`src/rtl/line_cmd_scheduler.sv`:
```
// Avalon-MM command queue that feeds line jobs to the line drawer one at a time
// over a start/done handshake, with a completed-line counter and an idle interrupt.
module line_cmd_scheduler #(
    parameter int X_W   = 9,
    parameter int Y_W   = 8,
    parameter int COL_W = 3,
    parameter int DEPTH = 8,
    parameter int CNT_W = 16
) (
    input  logic             clk,
    input  logic             reset,
    input  logic [2:0]       avs_address,
    input  logic             avs_write,
    input  logic [31:0]      avs_writedata,
    input  logic             avs_read,
    output logic [31:0]      avs_readdata,
    output logic             drw_start,
    output logic [X_W-1:0]   drw_x0,
    output logic [Y_W-1:0]   drw_y0,
    output logic [X_W-1:0]   drw_x1,
    output logic [Y_W-1:0]   drw_y1,
    output logic [COL_W-1:0] drw_colour,
    input  logic             drw_done,
    output logic             irq
);

    localparam int A_W = $clog2(DEPTH);
    localparam int E_W = 2 * X_W + 2 * Y_W + COL_W;

    typedef enum logic [1:0] {
        IDLE   = 2'd0,
        LAUNCH = 2'd1,
        WAIT   = 2'd2
    } state_t;

    logic [X_W-1:0]   x0_reg, x1_reg;
    logic [Y_W-1:0]   y0_reg, y1_reg;
    logic [COL_W-1:0] col_reg;

    logic [E_W-1:0]   fifo_mem [DEPTH];
    logic [A_W-1:0]   wr_ptr_reg, rd_ptr_reg;
    logic [A_W:0]     count_reg;
    logic             ovf_reg, irq_en_reg;
    state_t           state_reg;
    logic [CNT_W-1:0] line_cnt_reg;

    logic             wr_ctrl, flush, go, full, empty, push, pop;
    logic [E_W-1:0]   head;
    logic [7:0]       fifo_cnt8;
    logic             unused_wd;

    assign wr_ctrl   = avs_write && (avs_address == 3'd0);
    assign flush     = wr_ctrl && avs_writedata[0];
    assign go        = avs_write && (avs_address == 3'd4);
    assign full      = (count_reg == (A_W+1)'(DEPTH));
    assign empty     = (count_reg == '0);
    // Fullness is judged before any same-cycle pop; a flush swallows both push and pop.
    assign push      = go && !full && !flush;
    assign pop       = (state_reg == IDLE) && !empty && !flush;
    assign head      = fifo_mem[rd_ptr_reg];
    assign fifo_cnt8 = 8'(count_reg);
    assign unused_wd = ^avs_writedata;

    always_ff @(posedge clk or posedge reset) begin
        if (reset) begin
            x0_reg     <= '0;
            y0_reg     <= '0;
            x1_reg     <= '0;
            y1_reg     <= '0;
            col_reg    <= '0;
            irq_en_reg <= 1'b0;
            ovf_reg    <= 1'b0;
        end else begin
            if (avs_write && avs_address == 3'd1) begin
                x0_reg <= avs_writedata[X_W-1:0];
                y0_reg <= avs_writedata[16 +: Y_W];
            end
            if (avs_write && avs_address == 3'd2) begin
                x1_reg <= avs_writedata[X_W-1:0];
                y1_reg <= avs_writedata[16 +: Y_W];
            end
            if (avs_write && avs_address == 3'd3)
                col_reg <= avs_writedata[COL_W-1:0];
            if (wr_ctrl)
                irq_en_reg <= avs_writedata[2];
            if (wr_ctrl && avs_writedata[1])
                ovf_reg <= 1'b0;
            else if (go && full && !flush)
                ovf_reg <= 1'b1;
        end
    end

    always_ff @(posedge clk) begin
        if (push)
            fifo_mem[wr_ptr_reg] <= {x0_reg, y0_reg, x1_reg, y1_reg, col_reg};
    end

    always_ff @(posedge clk or posedge reset) begin
        if (reset) begin
            wr_ptr_reg <= '0;
            rd_ptr_reg <= '0;
            count_reg  <= '0;
        end else if (flush) begin
            wr_ptr_reg <= '0;
            rd_ptr_reg <= '0;
            count_reg  <= '0;
        end else begin
            if (push)
                wr_ptr_reg <= wr_ptr_reg + A_W'(1);
            if (pop)
                rd_ptr_reg <= rd_ptr_reg + A_W'(1);
            case ({push, pop})
                2'b10:   count_reg <= count_reg + (A_W+1)'(1);
                2'b01:   count_reg <= count_reg - (A_W+1)'(1);
                default: count_reg <= count_reg;
            endcase
        end
    end

    // The drw_* registers act as the registered read port of the queue.
    always_ff @(posedge clk or posedge reset) begin
        if (reset) begin
            state_reg    <= IDLE;
            drw_start    <= 1'b0;
            drw_x0       <= '0;
            drw_y0       <= '0;
            drw_x1       <= '0;
            drw_y1       <= '0;
            drw_colour   <= '0;
            line_cnt_reg <= '0;
        end else begin
            case (state_reg)
                IDLE: begin
                    drw_start <= 1'b0;
                    if (pop) begin
                        {drw_x0, drw_y0, drw_x1, drw_y1, drw_colour} <= head;
                        drw_start <= 1'b1;
                        state_reg <= LAUNCH;
                    end
                end
                LAUNCH: begin
                    drw_start <= 1'b0;
                    state_reg <= WAIT;
                end
                WAIT: begin
                    drw_start <= 1'b0;
                    if (drw_done) begin
                        line_cnt_reg <= line_cnt_reg + CNT_W'(1);
                        state_reg    <= IDLE;
                    end
                end
                default: begin
                    drw_start <= 1'b0;
                    state_reg <= IDLE;
                end
            endcase
        end
    end

    always_ff @(posedge clk or posedge reset) begin
        if (reset) begin
            irq          <= 1'b0;
            avs_readdata <= '0;
        end else begin
            irq <= irq_en_reg && empty && (state_reg == IDLE);
            if (avs_read) begin
                case (avs_address)
                    3'd0:    avs_readdata <= {16'd0, fifo_cnt8, 3'd0, irq_en_reg,
                                              empty, ovf_reg, full, state_reg != IDLE};
                    3'd5:    avs_readdata <= 32'(line_cnt_reg);
                    default: avs_readdata <= '0;
                endcase
            end else begin
                avs_readdata <= '0;
            end
        end
    end

endmodule

```
`config.mk`:
```
export PLATFORM = ihp-sg13g2
export DESIGN_NAME = line_cmd_scheduler
export DESIGN_NICKNAME = d
export VERILOG_FILES = /design/src/rtl/line_cmd_scheduler.sv
export SDC_FILE = /design/constraint.sdc
export NUM_CORES = 1
export LEC_CHECK = 0
export ABC_AREA = 1
export BUFFER_PORTS_ARGS = -buffer_cell sg13g2_buf_2
export CAP_MARGIN = 20
export CORE_MARGIN = 35
export CORE_UTILIZATION = 64
export DETAILED_ROUTE_END_ITERATION = 12
export PLACE_DENSITY = 0.85
export REMOVE_ABC_BUFFERS = 1
export SYNTH_ARGS = -nofsm -noshare
export SYNTH_HDL_FRONTEND = slang
export SYNTH_SLANG_ARGS = --single-unit
```
`constraint.sdc`:
```
create_clock -name clk -period 6.9 [get_ports clk]
set_input_delay 1.38 -clock clk [delete_from_list [all_inputs] [get_ports clk]]
set_output_delay 1.38 -clock clk [all_outputs]
set_load 0.01 [all_outputs]
```
==> impl_metrics.csv, run 1 <==
group,metric,value,unit
timing,min_period,2900,ps
final_layout,nFillCells,2158,
timing,whs,281,ps
logic_synthesis,synth-compound-area-share,15.3,%
clocking,htree_levels,3,
floorplan,start_util,65.1,%
final_layout,final_util,75.7,%
power_and_ir_drop,pwr_density_cell,200,nW/µm²
floorplan,die_width,300,µm
logic_synthesis,synth_area_leaders,"dfrbpq_1 60%, o21ai_1 9.5%, nand2_1 6.9%",
run,cap_violations,0,
detailed_routing,viasPerCell,5.98,
timing,relSlewSlack,87.0,%
timing,slew_violations,0,
clocking,numClockSinks,418,
final_layout,largest_register_ffs,296,
logic_synthesis,synth_seq_area_share,60.3,%
clocking,numCtsBuffers,62,
worst_setup_path,slowest_stage,"buf_1",
clocking,root_buffer,"buf_8",
timing,tns,0,ps
final_layout,final_nets,2528,
timing,fin_worst_skew,9.99,ps
logic_synthesis,synth.avg_cell_area,17.0,µm²
detailed_routing,drc_errors,0,
logic_synthesis,synth_comb_area_leader,"simple AND/OR/NAND/NOR gates",
placed_design,port_buffers,79,
clocking,cts_resized,0,
worst_setup_path,reg2reg_slack,4820,ps
global_routing,antenna_found_initial,0,
floorplan,io-pin-count,111,
worst_setup_path,critPathArrivalTime,3090,ps
logic_synthesis,synth-xor-area-share,0.642,%
clocking,clock_path_buffers,3,
worst_setup_path,worstPathRequired,7090,ps
detailed_routing,wl,64.7,mm
run_status,status,"complete, no violations",
placed_design,gp_congestion,0.510,
timing,fmax,0.345,GHz
clocking,cts_setup_buffers,0,
final_layout,drive_above_1_share,7.27,%
clocking,clk_latency,340,ps
logic_synthesis,synth-seq-cells,418,
clocking,clkSlewWorstSetupHoldPaths,30,ps
timing,drv_fanout,0,
global_routing,grt_pass1_vias,14902,
floorplan,dieArea,90200,µm²
logic_synthesis,synth_top_area_share,60.3,%
detailed_routing,ant_nets,0,
placed_design,dpl-instance-area,36700,µm²
floorplan,taps,0,
worst_setup_path,critPathMostFrequentCell,"buf_1",
global_routing,grt_first_pass_wirelength,101,mm
global_routing,grt_max_degree,9,
floorplan,die-height,300,µm
logic_synthesis,yosys.area_share.simple,16.2,%
detailed_routing,drt_pass1_iterations,5,
worst_setup_path,slowest_delay,260,ps
worst_setup_path,crit_type,"in -> reg",
power_and_ir_drop,p_leak,1050,nW
detailed_routing,dr_total_vias,14890,
timing,finalCritPeriodShare,42.0,%
final_layout,stdcell_area,39500,µm²
logic_synthesis,netlist_area,33900,µm²
clocking,cts.hold.buffers_added,0,
worst_setup_path,worstPathCellList,"buf_2 > inv_2 > nor4_2 > nand2_2 > inv_2 > nand2_2 > nor3_2 > buf_1 > buf_1 > buf_1 > nand2_1 > o21ai_1",
detailed_routing,drt_iter0_drc,909,
placed_design,hpwl,48.5,mm
logic_synthesis,yosysMostFrequentCell,"dfrbpq_1",
logic_synthesis,yosys.cell_types.count,30,
timing,worst_pin_slew,326,ps
clocking,cts_tree,"done",
final_layout,area_delta_synth_final,16.4,%
final_layout,num_antenna_cells,0,
logic_synthesis,synthCells,1999,
floorplan,rows,60,
min_path,hp-class,"reg -> reg",
logic_synthesis,synthFlopType,"dfrbpq_1",
timing,grt_setup_unrepaired,"false",
worst_setup_path,startpoint_type,"input port",
timing,finalHoldViolations,0,
worst_setup_path,end_kind,"flip-flop",
global_routing,gr-usage-all-layers,9.19,%
timing,setup_viol,0,
power_and_ir_drop,vdd_ir_drop_max,3.61,mV
logic_synthesis,synth_mux_area_share,0,%
worst_setup_path,critPathMaxFanout,8,
floorplan,core_region_area,52100,µm²
detailed_routing,wl_per_cell,26.0,µm
logic_synthesis,ys_warn_count,1,
logic_synthesis,synthTopCellsByCount,"418 x dfrbpq_1, 355 x o21ai_1, 321 x nand2_1, 164 x a21oi_1, 159 x inv_1",
logic_synthesis,yosysTopAreaCell,"dfrbpq_1",
global_routing,overflow,0,
## critical path: cells and delay by family
| kind | cells | cell delay [ps] |
|---|---|---|
| AND/OR/NAND/NOR | 5 | 740 |
| buffers and inverters | 6 | 890 |
| AO/OA/AOI/OAI | 1 | 70 |
## layer usage
layer | GRT usage, % | vias up | wire [µm] | part of all wire [%]
Metal3 | 14.2 | 442 | 27500 | 43
Metal4 | 0.282 | 2 | 2510 | 3.9
Metal5 | 0 | - | 5 | 0.0077
Metal1 | - | 7601 | - | -
Metal2 | 23.2 | 6845 | 34700 | 54
## cell families after synthesis
family	after synthesis
other	2
AO/OA/AOI/OAI	560
AND/OR/NAND/NOR	683
buffers and inverters	321
flip-flops	418
XOR/XNOR	15
## final timing paths
check / from / to / depth (start not counted)
min in group asynchronous: reset / x1_reg[7]$_DFFE_PP0P_ / 2
worst min register to register: line_cnt_reg[15]$_DFFE_PP0P_ / line_cnt_reg[15]$_DFFE_PP0P_ / 1
worst min-delay path: line_cnt_reg[15]$_DFFE_PP0P_ / line_cnt_reg[15]$_DFFE_PP0P_ / 1
worst max register to register: rd_ptr_reg[1]$_DFFE_PP0P_ / drw_y1[2]$_DFFE_PP0P_ / 10
max in group asynchronous: reset / drw_x1[5]$_DFFE_PP0P_ / 5
worst max-delay path: avs_address[2] / fifo_mem[1][19]$_DFFE_PP_ / 12
## cells in the final DEF, fill, tap and decap left out, types with 2 or more instances in the layout
cell	count
dfrbpq_1	418
o21ai_1	355
nand2_1	321
tiehi	296
buf_1	190
a21oi_1	164
inv_1	159
nand3_1	135
nor2_1	117
buf_2	79
nand2b_1	65
buf_16	57
a22oi_1	26
tielo	16
nor3_1	15
a221oi_1	13
xnor2_1	13
nand2_2	12
buf_8	9
inv_2	7
nor3_2	6
nor2_2	5
nor2b_2	2
nand4_1	2
xor2_1	2
a21oi_2	2
## power breakdown
group | internal [mW] | switching (mW)
Combinational | 0.526 | 1.04
Clock | 1.29 | 0.679
Sequential | 4.16 | 0.224
## area by class of cell
type                            instances  area [µm²]  share of cell area, %
Clock buffer                           66        2800                   7.08
Inverter                              167         927                   2.35
Multi-Input combinational cell       1258       10900                   27.7
Sequential cell                       418       20500                   51.9
Tie cell                              312        2260                   5.73
Timing Repair Buffer                  269        2100                   5.31
## through the flow
step	worst slack (ps)	power, mW	cells
after floorplan	2860	5.34	2155
after global placement	3740	5.84	2424
after detailed placement	3660	5.94	2424
after CTS	4010	7.91	2490
after global routing	3870	8.23	2490
final	4000	7.92	2490
No activity file was read; power rests on OpenSTA's default activity.
==> run 2, diff against run 1 <==
Settings changed: CORE_UTILIZATION 64 to 60, PLACE_DENSITY 0.85 to 0.8.
Clock period 6.9 ns to 3 ns, I/O delays scaled along.
==> run 2 against run 1 <==
- sequential share of layout area down 0.20 points
- clock-buffer cell count unchanged
- first-iteration DRC count down 21%
- sequential cell count unchanged
- utilization down 4.5 points
- critical path depth unchanged
- final cell count up 0.56%
- routed wire length down 1.4%
- largest cell class unchanged
- power up 130%
==> impl_metrics.csv, run 2 (synthesis results as in run 1) <==
group,metric,value,unit
run_status,status,"complete, no violations",
detailed_routing,ant_nets,0,
final_layout,nFillCells,2523,
worst_setup_path,critPathArrivalTime,2280,ps
power_and_ir_drop,p_total,18.2,mW
global_routing,overflow,0,
floorplan,start_util,61.0,%
detailed_routing,wl,63.8,mm
final_layout,fin_cells,2504,
timing,finalHoldViolations,0,
global_routing,gr-usage-all-layers,8.62,%
floorplan,die_width,308,µm
clocking,cts_resized,0,
power_and_ir_drop,vdd_ir_drop_max,12.2,mV
global_routing,grt_most_used_layer,"Metal2",
timing,fmax,0.482,GHz
final_layout,area_delta_synth_final,16.8,%
worst_setup_path,startpoint_type,"input port",
worst_setup_path,worstPathCellList,"buf_2 > inv_2 > nor4_2 > nand2_2 > inv_2 > nand2_2 > nor3_2 > buf_2 > buf_1 > buf_1 > nand2_1 > o21ai_1",
placed_design,hpwl,47.7,mm
worst_setup_path,slowest_delay,340,ps
clocking,cts.hold.buffers_added,0,
worst_setup_path,crit_type,"in -> reg",
timing,worst_pin_slew,606,ps
clocking,numCtsBuffers,62,
timing,grt_setup_unrepaired,"false",
power_and_ir_drop,pwr_density_cell,458,nW/µm²
detailed_routing,drc_errors,0,
clocking,htree_levels,3,
global_routing,grt_max_degree,9,
detailed_routing,viasPerCell,5.86,
global_routing,metal3_usage,13.7,%
final_layout,layout_common_cells,"418 x dfrbpq_1, 355 x o21ai_1, 321 x nand2_1",
global_routing,antenna_found_initial,0,
detailed_routing,dr_total_vias,14675,
worst_setup_path,worst-path-buf-inv,6,
worst_setup_path,cp.depth,12,
final_layout,final_nets,2542,
clocking,root_buffer,"buf_8",
floorplan,dieArea,94800,µm²
clocking,clk_latency,340,ps
floorplan,rows,62,
worst_setup_path,endpoint,"fifo_mem[1][36]$_DFFE_PP_",
floorplan,io-pin-count,111,
timing,fin_worst_skew,10.3,ps
worst_setup_path,startpoint,"avs_address[2]",
timing,min_period,2070,ps
final_layout,final_common_cell,"dfrbpq_1",
floorplan,die-height,308,µm
detailed_routing,wl_per_cell,25.5,µm
worst_setup_path,end_kind,"flip-flop",
worst_setup_path,critPathTopFamily,"simple AND/OR/NAND/NOR gates",
clocking,cts_tree,"done",
placed_design,gp_congestion,0.513,
clocking,clock_path_buffers,3,
detailed_routing,drt_iter0_drc,716,
placed_design,dp.cells,2438,
run,cap_violations,0,
clocking,clkSlewWorstSetupHoldPaths,30,ps
timing,relSlewSlack,75.8,%
min_path,hp-class,"reg -> reg",
worst_setup_path,r2r-start,"rd_ptr_reg[1]$_DFFE_PP0P_",
final_layout,largest_register_ffs,296,
worst_setup_path,reg2reg_slack,1030,ps
global_routing,grt_pass1_vias,14887,
floorplan,taps,0,
worst_setup_path,reg2reg_depth,10,
detailed_routing,drt_pass1_iterations,4,
worst_setup_path,slowest_stage,"nor3_2",
floorplan,core_region_area,55700,µm²
timing,setup_viol,0,
final_layout,num_antenna_cells,0,
clocking,cts_setup_buffers,0,
global_routing,use_metal4,0.0358,%
final_layout,drive_above_1_share,7.79,%
power_and_ir_drop,p_leak,1240,nW
worst_setup_path,reg2reg_to,"drw_x0[1]$_DFFE_PP0P_",
worst_setup_path,worstPathRequired,3210,ps
placed_design,port_buffers,79,
worst_setup_path,critPathMaxFanout,8,
timing,slew_violations,0,
global_routing,gr-usage-metal2,21.5,%
global_routing,grt_first_pass_wirelength,99.5,mm
timing,drv_fanout,0,
timing,finalCritPeriodShare,69.1,%
clocking,numClockSinks,418,
run 2: changes by cell type in the layout (fill, tap and decap cells not counted):
cell / delta
buf_8: +1
buf_4: +2
buf_2: +11
run 2: power breakdown:
| group | internal [mW] | total, mW | switching, mW |
|---|---|---|---|
| sequential | 9.56 | 10.1 | 0.509 |
| combinational | 1.22 | 3.57 | 2.35 |
| clock | 2.96 | 4.53 | 1.57 |
| total | 13.7 | 18.2 | 4.43 |
run 2: final cells by class:
type / instances / area (µm²) / area share [%]
sequential: 418 / 20500 / 51.7
multi-input combinational: 1258 / 10900 / 27.6
clock buffer: 66 / 2800 / 7.06
tie: 312 / 2260 / 5.71
timing repair buffer: 283 / 2250 / 5.67
inverter: 167 / 927 / 2.34
run 2: per-layer routing:
layer / wire length, µm / up-vias
Metal2: 33800 / 6691
Metal4: 2150 / 2
Metal5: 10 / -
Metal1: - / 7628
Metal3: 27900 / 354
run 2: worst min-delay path by stage:
stage	endpoint	from	cells after the start	slack, ps
after floorplan	line_cnt_reg[15]$_DFFE_PP0P_	line_cnt_reg[15]$_DFFE_PP0P_	1	260
after CTS	line_cnt_reg[6]$_DFFE_PP0P_	line_cnt_reg[6]$_DFFE_PP0P_	1	280
after detailed placement	line_cnt_reg[13]$_DFFE_PP0P_	line_cnt_reg[13]$_DFFE_PP0P_	1	270
after global routing	ovf_reg$_DFFE_PP0P_	ovf_reg$_DFFE_PP0P_	2	290
final	line_cnt_reg[15]$_DFFE_PP0P_	line_cnt_reg[15]$_DFFE_PP0P_	1	280
after global placement	line_cnt_reg[13]$_DFFE_PP0P_	line_cnt_reg[13]$_DFFE_PP0P_	1	270
run 2: stage by stage:
step           setup slack, ps  setup TNS [ps]  hold slack [ps]  util [%]  cell area, µm²
3_3_place_gp               724               0              271      66.2           36800
4_1_cts                    979               0              280      71.2           39600
6_report                   927               0              278      71.2           39600
5_1_grt                    795               0              295      71.2           39600
3_5_place_dp               641               0              275      66.2           36800
2_1_floorplan             -316          -28540              260         -           34600
==> run 3, diff against run 2 <==
Clock period 3 ns to 2.1 ns, I/O delays scaled along.
==> run 3 against run 2 <==
- worst hold slack worse by 40 ps
- final area rose by 1.0%
- global-route usage grew 0.28 points
- non-clock buffer count rose by 25
- sequential share of layout area fell by 0.52 points
- clock skew is 1.2 ps lower
- critical path type is now reg -> reg
- highest routed layer unchanged
==> impl_metrics.csv, run 3 (synthesis results as in run 1) <==
group,metric,value,unit
run_status,status,"complete, no violations",
power_and_ir_drop,p_leak,1240,nW
global_routing,grt_pass1_vias,15241,
run,cap_violations,0,
worst_setup_path,worstPathCellList,"buf_1 > inv_1 > buf_2 > buf_4 > nand2b_1 > nand3_1 > a21oi_1 > o21ai_1 > o21ai_1",
final_layout,final_util,71.9,%
clocking,cts_setup_buffers,0,
floorplan,start_util,61.0,%
worst_setup_path,critPathArrivalTime,1850,ps
timing,grt_setup_unrepaired,"false",
placed_design,gp_congestion,0.512,
timing,fin_worst_skew,9.12,ps
timing,relSlewSlack,81.3,%
placed_design,port_buffers,79,
timing,setup_viol,0,
floorplan,die_width,308,µm
worst_setup_path,critPathMostFrequentCell,"o21ai_1",
detailed_routing,wl_per_cell,25.8,µm
final_layout,final_nets,2567,
detailed_routing,dr_total_vias,14948,
worst_setup_path,slowest_stage,"dfrbpq_1",
clocking,numClockSinks,418,
detailed_routing,drt_pass1_iterations,5,
final_layout,multi_input_area,10900,µm²
global_routing,grt_first_pass_wirelength,102,mm
placed_design,hpwl,48.4,mm
final_layout,final_common_cell,"dfrbpq_1",
placed_design,dp.cells,2463,
final_layout,layout.area.seq,20500,µm²
global_routing,gr-usage-all-layers,8.90,%
clocking,cts_tree,"done",
timing,worst_pin_slew,469,ps
detailed_routing,ant_nets,0,
final_layout,layout_common_cells,"418 x dfrbpq_1, 355 x o21ai_1, 321 x nand2_1",
final_layout,num_antenna_cells,0,
power_and_ir_drop,pwr_density_cell,653,nW/µm²
worst_setup_path,worstPathRequired,2310,ps
worst_setup_path,end_kind,"flip-flop",
timing,min_period,1650,ps
global_routing,grt_max_degree,9,
final_layout,area_delta_synth_final,18.0,%
timing,slew_violations,0,
floorplan,dieArea,94800,µm²
final_layout,fin_cells,2529,
min_path,whs_path_depth,2,
floorplan,taps,0,
worst_setup_path,startpoint_type,"flip-flop",
detailed_routing,wl,65.2,mm
clocking,clock_path_buffers,3,
detailed_routing,viasPerCell,5.91,
detailed_routing,drc_errors,0,
clocking,htree_levels,3,
final_layout,largest_register_ffs,296,
worst_setup_path,reg2reg_slack,450,ps
timing,finalHoldViolations,0,
detailed_routing,drt_iter0_drc,892,
min_path,hold_path_startpoint,"avs_writedata[1]",
timing,fmax,0.606,GHz
final_layout,nFillCells,2425,
global_routing,antenna_found_initial,0,
min_path,hp-class,"in -> reg",
clocking,cts.hold.buffers_added,0,
floorplan,rows,62,
worst_setup_path,r2r-start,"rd_ptr_reg[0]$_DFFE_PP0P_",
floorplan,io-pin-count,111,
power_and_ir_drop,vdd_ir_drop_max,18.9,mV
min_path,whs_endpoint,"ovf_reg$_DFFE_PP0P_",
worst_setup_path,slowest_delay,250,ps
timing,finalCritPeriodShare,78.5,%
worst_setup_path,crit_type,"reg -> reg",
timing,tns,0,ps
timing,drv_fanout,0,
clocking,root_buffer,"buf_8",
floorplan,core_region_area,55700,µm²
global_routing,overflow,0,
clocking,clkSlewWorstSetupHoldPaths,30,ps
final_layout,drive_above_1_share,8.90,%
clocking,clk_latency,340,ps
worst_setup_path,reg2reg_to,"drw_x1[1]$_DFFE_PP0P_",
clocking,numCtsBuffers,62,
worst_setup_path,critPathMaxFanout,8,
worst_setup_path,reg2reg_depth,9,
clocking,cts_resized,0,
floorplan,die-height,308,µm
## run 3: how the worst max path moves through the flow
stage,start,end,slack (ps)
after CTS,rd_ptr_reg[0]$_DFFE_PP0P_,drw_x1[1]$_DFFE_PP0P_,470
after global routing,rd_ptr_reg[0]$_DFFE_PP0P_,drw_x1[8]$_DFFE_PP0P_,320
after floorplan,rd_ptr_reg[0]$_DFFE_PP0P_,drw_x0[0]$_DFFE_PP0P_,-1220
final,rd_ptr_reg[0]$_DFFE_PP0P_,drw_x1[1]$_DFFE_PP0P_,450
after global placement,avs_address[2],fifo_mem[2][29]$_DFFE_PP_,220
after detailed placement,avs_address[0],fifo_mem[2][22]$_DFFE_PP_,130
## run 3: cell type report
cell class	instances	area share, %
Tie cell	312	5.65
Multi-Input combinational cell	1258	27.3
Inverter	167	2.32
Clock buffer	66	6.99
Sequential cell	418	51.1
Timing Repair Buffer	308	6.62
## run 3: routing by layer
metal / vias to the layer above / part of all wire (%) / GRT usage (%) / wire, µm
Metal3: 385 / 44 / 14.3 / 28700
Metal2: 6886 / 52 / 21.9 / 34000
Metal4: 2 / 3.7 / 0.197 / 2440
Metal5: - / 0.034 / 0 / 22
Metal1: 7675 / - / - / -
## run 3: critical path: cells and delay by family, from the launching register on
kind	cells	cell delay [ps]
AO/OA/AOI/OAI	3	340
buffers and inverters	4	810
flip-flops	1	250
AND/OR/NAND/NOR	2	110
## run 3: through the flow
stage / worst slack (ps) / power (mW) / hold WS [ps] / area (µm²)
floorplan: -1220 / 17.6 / 260 / 34600
CTS: 470 / 26.1 / 213 / 40000
detailed placement: 133 / 19.6 / 272 / 37300
global placement: 219 / 19.4 / 271 / 37200
finish: 451 / 26.2 / 238 / 40000
global route: 323 / 27.3 / 211 / 40000
## run 3: report_power, final
part | switching [mW] | internal [mW] | total [mW]
registers | 0.719 | 13.7 | 14.4
clock network | 2.25 | 4.23 | 6.48
logic | 3.45 | 1.85 | 5.30
